## src/rtl/cmd_resp_router.sv

```systemverilog
`default_nettype none
// ============================================================================
// Module      : cmd_resp_router
// Description : Routes custom-instruction commands to the tinyML accelerator
//               or the user custom-instruction unit and returns their
//               responses to the CPU strictly in command-issue order.
// Revision    : 1.0 - initial release
// ============================================================================
module cmd_resp_router #(
    parameter int OUTSTANDING_DEPTH = 4,
    parameter int FUNC_SEL_BIT      = 9,
    parameter int CNT_W             = $clog2(OUTSTANDING_DEPTH) + 1
) (
    input  logic              clk,
    input  logic              reset,
    input  logic              cmd_valid,
    input  logic [9:0]        cmd_function_id,
    output logic              cmd_ready,
    output logic              rsp_valid,
    output logic [31:0]       rsp_outputs_0,
    input  logic              rsp_ready,
    output logic              accel_cmd_valid,
    input  logic              accel_cmd_ready,
    input  logic              accel_rsp_valid,
    input  logic [31:0]       accel_rsp_outputs_0,
    output logic              accel_rsp_ready,
    output logic              user_cmd_valid,
    input  logic              user_cmd_ready,
    input  logic              user_rsp_valid,
    input  logic [31:0]       user_rsp_outputs_0,
    output logic              user_rsp_ready,
    output logic [CNT_W-1:0]  outstanding_cnt,
    output logic              err_unexpected_rsp,
    input  logic              err_clear
);

    localparam int c_PTR_W = $clog2(OUTSTANDING_DEPTH);

    // Tag FIFO: one bit per outstanding command, 1 = user unit, 0 = accel.
    logic [OUTSTANDING_DEPTH-1:0] r_tag;
    logic [c_PTR_W-1:0]           r_wr_ptr;
    logic [c_PTR_W-1:0]           r_rd_ptr;
    logic [CNT_W-1:0]             r_cnt;
    logic                         r_err;

    logic w_sel;
    logic w_full;
    logic w_empty;
    logic w_head;
    logic w_push;
    logic w_pop;
    logic w_err_set;

    // Command routing, response selection and error detection.
    always_comb begin
        w_sel   = cmd_function_id[FUNC_SEL_BIT];
        // Counter is held at zero in reset, so full reads 0 and empty reads 1.
        w_full  = (r_cnt == CNT_W'(OUTSTANDING_DEPTH));
        w_empty = (r_cnt == '0);
        w_head  = r_tag[r_rd_ptr];

        // Command side is also gated by reset so no handshake is offered
        // to the units while the tag FIFO is being cleared.
        accel_cmd_valid = cmd_valid & ~w_sel & ~w_full & ~reset;
        user_cmd_valid  = cmd_valid &  w_sel & ~w_full & ~reset;
        cmd_ready       = ~w_full & ~reset & (w_sel ? user_cmd_ready : accel_cmd_ready);

        rsp_valid       = ~w_empty & (w_head ? user_rsp_valid : accel_rsp_valid);
        rsp_outputs_0   = w_empty ? 32'd0 : (w_head ? user_rsp_outputs_0 : accel_rsp_outputs_0);
        accel_rsp_ready = rsp_ready & ~w_empty & ~w_head;
        user_rsp_ready  = rsp_ready & ~w_empty &  w_head;

        w_push = cmd_valid & cmd_ready;
        w_pop  = rsp_valid & rsp_ready;

        // A unit responding while not at the head (or with nothing pending).
        w_err_set = (accel_rsp_valid & (w_empty |  w_head)) |
                    (user_rsp_valid  & (w_empty | ~w_head));

        outstanding_cnt    = r_cnt;
        err_unexpected_rsp = r_err;
    end

    // Tag storage and write pointer advance on each accepted command.
    always_ff @(posedge clk or posedge reset) begin
        if (reset) begin
            r_tag    <= '0;
            r_wr_ptr <= '0;
        end else if (w_push) begin
            r_tag[r_wr_ptr] <= w_sel;
            r_wr_ptr        <= r_wr_ptr + 1'b1;
        end
    end

    // Read pointer advances on each response delivered to the CPU.
    always_ff @(posedge clk or posedge reset) begin
        if (reset) begin
            r_rd_ptr <= '0;
        end else if (w_pop) begin
            r_rd_ptr <= r_rd_ptr + 1'b1;
        end
    end

    // Outstanding count: push and pop in the same cycle cancel out.
    always_ff @(posedge clk or posedge reset) begin
        if (reset) begin
            r_cnt <= '0;
        end else begin
            case ({w_push, w_pop})
                2'b10:   r_cnt <= r_cnt + 1'b1;
                2'b01:   r_cnt <= r_cnt - 1'b1;
                default: r_cnt <= r_cnt;
            endcase
        end
    end

    // Sticky error flag; clear wins over a simultaneous set.
    always_ff @(posedge clk or posedge reset) begin
        if (reset) begin
            r_err <= 1'b0;
        end else if (err_clear) begin
            r_err <= 1'b0;
        end else if (w_err_set) begin
            r_err <= 1'b1;
        end
    end

endmodule
`default_nettype wire
```

## config.mk

```make
export PLATFORM = asap7
export DESIGN_NAME = cmd_resp_router
export DESIGN_NICKNAME = d
export VERILOG_FILES = /design/src/rtl/cmd_resp_router.sv
export SDC_FILE = /design/constraint.sdc
export NUM_CORES = 1
export LEC_CHECK = 0
export BUFFER_PORTS_ARGS = -buffer_cell BUFx4_ASAP7_75t_R
export CORE_UTILIZATION = 45
export CORNER = TC
export DETAILED_ROUTE_END_ITERATION = 8
export PLACE_DENSITY_LB_ADDON = 0.3
export SLEW_MARGIN = 5
export SYNTH_ARGS = -nofsm -noshare
export SYNTH_HDL_FRONTEND = slang
export SYNTH_SLANG_ARGS = --single-unit
export TNS_END_PERCENT = 1
```

## constraint.sdc

```tcl
# times in ps, capacitances in fF
create_clock -name clk -period 625 [get_ports clk]
set_clock_uncertainty 10 [all_clocks]
set_input_delay 62.5 -clock clk [delete_from_list [all_inputs] [get_ports clk]]
set_output_delay 62.5 -clock clk [all_outputs]
set_load 2 [all_outputs]
```

==> flow_summary.toml, run 1 <==
[worst_setup_path]
cp_top_family = "simple AND/OR/NAND/NOR gates"
worst-path-buf-inv = 2
max_stage_delay_ps = 74
worstPathCellList = "AND2x2 -> AO211x2 -> NAND2x1 -> BUFx3 -> AND2x2 -> OA21x2 -> BUFx4"
r2r_setup_slack_ps = 281
path_class = "reg -> out"
end_kind = "primary output"
cp.arrival_ps = 377
cpMostUsedCell = "AND2x2"
cp_slowest_cell = "DFFASRHQNx1"
worstPathMaxFanout = 37
cp-start-kind = "flop"
cp.required_ps = 553

[global_routing]
gr-total-overflow = 0
track_usage_pct = 9.35
grt_pass1_wl_um = 946
grt_pass1_vias = 2005
grt_max_degree = 38

[sta]
slew_viol_final = 0
rsz0062_at_grt = "no"
tns_ps = 0
post-route-period-util_pct = 71.9
slew_headroom_pct = 58.6
worst_pin_slew_ps = 133
period_needed_ps = 449
setup_viol = 0
hold_viol = 0
clock.fmax_ghz = 2.23

[floorplanning]
fp.dieH_um = 8.88
start_util_pct = 46.3
die_w_um = 8.88
core_area_um2 = 45.9
rows = 25
design.die.area_um2 = 78.8
io_pins = 125

[clock_network]
cts_buffers = 3
cts_hold_buf = 0
clkTransAtPathRegs_ps = 24
cts_setup_buffers = 0
cts_num_sinks = 12
root_buffer = "BUFx2"
htree_num_levels = 1
ctsResizeCount = 0
clk_latency_ps = 41
cts_tree = "built"
cts_max_path_buffers = 2

[placed_design]
dpl_cell_area_um2 = 33.9
gp_congestion = 0.514
port_buffers = 115
dpl.cell_count = 355
dp_hpwl_um = 494

[power_and_ir_drop]
power_uw = 444
power.density_nw_per_um2 = 12900
power_leakage_uw = 0.0305
ir_drop_v = 0.00296

[yosys]
synthCells = 192
yosysUniqueCellTypes = 21
avgSynthCellArea_um2 = 0.111
synth-adder-area-share_pct = 0
ys_warn_count = 1
synth_comb_area_leader = "simple AND/OR/NAND/NOR gates"
yosys.area_share.simple_pct = 40.3
ys_seq_elements = 12
yosys.area_share.xor_xnor_pct = 5.35
syn-cell-area_um2 = 21.3
synth-compound-area-share_pct = 25.5
ys_seq_area_share_pct = 21.4

[cells_and_area]
diodes = 0
nets = 393
utilization_pct = 74.8
drive_gt1_share_pct = 68.0
syn2layout_area_growth_pct = 61.4
mostFrequentLayoutCells = "BUFx4, AND2x2, AND3x1"
final_common_cell = "BUFx4"
stdcell_count = 359
stdcell_area_um2 = 34.3

[route]
drtPass1Iterations = 4
vias = 2169
routedWlPerCell_um = 1.70
first_iter_violations = 48
drtAntennaViolNets = 0
finalWirelength_um = 610
drc = 0
detail_route.vias_per_cell = 6.04

[run_status]
outcome = "finished, final reports clean"

[hold_path]
hp-class = "in -> async"

[job]
cap_violations = 0
## layer usage
| layer | wire length [µm] | track usage (%) | vias to the layer above |
|---|---|---|---|
| M1 | - | - | 873 |
| M6 | 0 | 0 | 0 |
| M2 | 227 | 22.0 | 1068 |
| M7 | 0 | 0 | - |
| M4 | 87 | 3.49 | 50 |
| M3 | 256 | 16.7 | 178 |
| M5 | 38 | 3.65 | 0 |
## path summary, 6_finish.rpt
kind,to,cells past startpoint,startpoint
hold / removal,outstanding_cnt[1]$_DFFE_PP0P_,2,reset
hold reg to reg,r_tag[1]$_DFFE_PP0P_,1,r_tag[1]$_DFFE_PP0P_
setup / recovery,rsp_outputs_0[13],7,r_rd_ptr[1]$_DFFE_PP0P_
min in group clk,r_tag[0]$_DFFE_PP0P_,2,cmd_function_id[9]
max in group asynchronous,r_rd_ptr[0]$_DFFE_PP0P_,2,reset
setup reg to reg,outstanding_cnt[1]$_DFFE_PP0P_,6,outstanding_cnt[0]$_DFFE_PP0P_
## synth_stat cells
cell type | count | share of area [%]
BUFx2 | 13 | 4.5
XNOR2x2 | 6 | 4.5
INVx2 | 1 | 0.27
OR3x1 | 4 | 1.6
NOR2x1 | 3 | 1.2
NAND2x1 | 7 | 2.9
AO211x2 | 2 | 2.2
XNOR2x1 | 1 | 0.82
AND2x2 | 42 | 17
OR2x2 | 2 | 0.82
TIEHIx1 | 1 | 0.21
AOI21x1 | 2 | 1.1
DFFASRHQNx1 | 12 | 21
OA211x2 | 3 | 1.6
OAI21x1 | 2 | 1.1
INVx1 | 9 | 1.9
AND3x1 | 40 | 16
AO21x1 | 5 | 2.1
OA21x2 | 34 | 16
BUFx6f | 1 | 0.69
AO32x1 | 2 | 1.1
## final cells by class
class / instances / area, µm²
multi-input cells: 155 / 15.1
repair buffers: 116 / 11.8
fillers: 266 / 11.6
flip-flops and latches: 12 / 4.55
well taps: 50 / 1.46
tie cells: 12 / 0.525
inverters: 10 / 0.452
clock buffers: 4 / 0.394
## where the power goes
part,total [µW],internal [µW],switching [µW]
logic,372,218,154
registers,54.1,39.8,14.3
clock network,17.8,10.2,7.51
total,444,268,175
## through the flow
step	hold slack, ps	worst slack, ps
2_1_floorplan	45.4	311
3_3_place_gp	49.3	226
3_5_place_dp	50.4	225
4_1_cts	41.7	177
5_1_grt	41.2	160
6_report	40.6	176
## logic make-up (layout without fill, tap and decap cells)
| family | count (synthesis) | count (layout) |
|---|---|---|
| other | 1 | 12 |
| xor gates and xnor gates | 7 | 7 |
| buffers and inverters | 24 | 130 |
| and+or+nand+nor | 98 | 98 |
| AOI/OAI and AO/OA | 50 | 50 |
| DFF | 12 | 12 |
## sequential cells by signal, indices dropped and copies added (netlist names)
register and cells:
r_wr_ptr 2, outstanding_cnt 3, err_unexpected_rsp 1, r_rd_ptr 2, r_tag 4
Power figures use the tool's default switching activity.
==> run 2: changes to the inputs <==
--- a/config.mk
+++ b/config.mk
@@ -5,8 +5,9 @@
 export SDC_FILE = /design/constraint.sdc
 export NUM_CORES = 1
 export LEC_CHECK = 0
+export ABC_AREA = 1
 export BUFFER_PORTS_ARGS = -buffer_cell BUFx4_ASAP7_75t_R
-export CORE_UTILIZATION = 45
+export CORE_UTILIZATION = 37
 export CORNER = TC
 export DETAILED_ROUTE_END_ITERATION = 8
 export PLACE_DENSITY_LB_ADDON = 0.3
==> constraint.sdc (replaced) <==
# times in ps, capacitances in fF
create_clock -name clk -period 390 [get_ports clk]
set_clock_uncertainty 10 [all_clocks]
set_input_delay 39 -clock clk [delete_from_list [all_inputs] [get_ports clk]]
set_output_delay 39 -clock clk [all_outputs]
set_load 2 [all_outputs]
==> run 2 against run 1 <==
Against the previous run: clock power grew 64%; critical path depth is the same; wire length shrank 2.3%; register-to-register slack lost 210 ps; largest power group unchanged; synthesized cell count shrank 18%; count of clock-buffer cells in the layout is the same; largest cell class unchanged.
==> flow_summary.toml, run 2 <==
[run_status]
outcome = "finished, final reports clean"

[placed_design]
dp_hpwl_um = 523
port_buffers = 115
dpl.cell_count = 330
gp_congestion = 0.550
dpl_cell_area_um2 = 32.6

[sta]
hold_viol = 0
hold_ws_ps = 14.1
period_needed_ps = 375
slew_viol_final = 0
setup_viol = 0
tns_ps = 0
worst_pin_slew_ps = 103
post-route-period-util_pct = 96.2
clock.fmax_ghz = 2.66
rsz0062_at_grt = "no"
slew_headroom_pct = 67.7

[route]
drtPass1Iterations = 3
routedWlPerCell_um = 1.77
drtAntennaViolNets = 0
drt-m2-wl_um = 214
detail_route.vias_per_cell = 5.82
vias = 1960
drc = 0
wl_m3_um = 243
wl_m4_um = 68
first_iter_violations = 24
finalWirelength_um = 596

[floorplanning]
fp.dieH_um = 9.24
rows = 26
design.die.area_um2 = 85.4
io_pins = 125
core_area_um2 = 50.4
start_util_pct = 38.5
die_w_um = 9.24

[yosys]
synth_top_area_share_pct = 23.5
ys_seq_area_share_pct = 23.5
ys_seq_elements = 12
syn-cell-area_um2 = 19.4
yosysUniqueCellTypes = 24
ys_warn_count = 1
synthCells = 157
avgSynthCellArea_um2 = 0.124
async_reset_ff_share_pct = 100
yosysTopAreaCell = "DFFASRHQNx1"
synthTopCellsByArea = "DFFASRHQNx1, AO22x1, AOI21x1"
synth.most_common_cell = "AO22x1"
yosys-top-cells-count = "AO22x1, INVx1, NAND2x1"
synthFlopType = "DFFASRHQNx1"

[power_and_ir_drop]
power_uw = 654
ir_drop_v = 0.00451
power.density_nw_per_um2 = 19700
power_leakage_uw = 0.0268

[clock_network]
clkTransAtPathRegs_ps = 24
root_buffer = "BUFx2"
cts_num_sinks = 12
cts_buffers = 3
cts_tree = "built"
htree_num_levels = 1
ctsResizeCount = 0
cts_max_path_buffers = 2
clk_latency_ps = 42

[cells_and_area]
regMostFlops = "r_tag"
nets = 369
stdcell_count = 337
final_common_cell = "BUFx4"
mostFrequentLayoutCells = "BUFx4, AO22x1, INVx1"
largest_reg_flops = 4
drive_gt1_share_pct = 50.5
diodes = 0
stdcell_area_um2 = 33.2
syn2layout_area_growth_pct = 71.4

[global_routing]
grt_max_degree = 26
grt_pass1_vias = 1866
grt_pass1_wl_um = 950
gr-total-overflow = 0
track_usage_pct = 8.67

[job]
cap_violations = 0

[worst_setup_path]
path_class = "reg -> out"
cp.required_ps = 341
end_kind = "primary output"
worstPathMaxFanout = 25
r2r_setup_slack_ps = 75
cp.arrival_ps = 326
cp-start-kind = "flop"

[hold_path]
hp-class = "in -> reg"
## run 2: worst max-delay path, stage by stage, from the launching register on
cell         delay [ps]
DFFASRHQNx1          96
INVx3                31
AOI21x1              15
NAND2x1              14
AOI21x1              30
BUFx6f               36
AO22x1               31
BUFx4                28
## run 2: kinds of logic (layout without fill, tap and decap cells)
logic type      Yosys count  in the layout  synth area share, %
compound gates           61             61                 38.2
simple gates             46             46                 23.4
buf+inv                  32            149                 10.6
flops                    12             12                 23.5
xor+xnor                  5              5                 4.14
other cells               1             12                0.226
## run 2: path summary, 6_finish.rpt
check,start,endpoint,depth (start not counted)
min reg2reg,err_unexpected_rsp$_DFFE_PP0P_,err_unexpected_rsp$_DFFE_PP0P_,2
max reg2reg,r_rd_ptr[0]$_DFFE_PP0P_,r_rd_ptr[1]$_DFFE_PP0P_,8
min,err_clear,err_unexpected_rsp$_DFFE_PP0P_,3
max,r_rd_ptr[0]$_DFFE_PP0P_,rsp_outputs_0[6],7
max in group asynchronous,reset,r_wr_ptr[0]$_DFFE_PP0P_,2
min in group asynchronous,reset,outstanding_cnt[2]$_DFFE_PP0P_,2
## run 2: per-stage QoR
stage                     util, %  worst slack, ps
after floorplan                 -              109
after global placement       64.7             56.0
after detailed placement     64.7             54.6
after CTS                    65.6             6.05
after global routing         65.9           0.0434
final                        65.9             14.6
## run 2: what timing repair did
item                                    4_1_cts  5_1_grt
hold buffers                                  1        0
endpoints found under the setup margin        0       24
endpoints found under the hold margin         1        0
setup buffers                                 0        2
## run 2: where the power goes
| group | switching [µW] | internal (µW) | total, µW | leakage (µW) |
|---|---|---|---|---|
| combinational | 256 | 281 | 538 | 0.0243 |
| clock | 12.8 | 16.4 | 29.2 | 0.000443 |
| sequential | 24.0 | 63.1 | 87.1 | 0.00210 |
| total | 293 | 361 | 654 | 0.0268 |
## run 2: area by class of cell
class                      count  area (µm²)
multi-input combinational    112        12.7
inverter                      24        1.21
tap                           52        1.52
sequential                    12        4.55
fill                         267        17.2
tie                           12       0.525
clock buffer                   4       0.394
timing repair buffer         121        12.3
## run 2: per-layer routing
layer | global-route usage, % | share of wire [%]
M3 | 15.9 | 41
M6 | 0 | 0
M7 | 0 | 0
M2 | 18.0 | 36
M4 | 3.42 | 11
M5 | 5.32 | 12
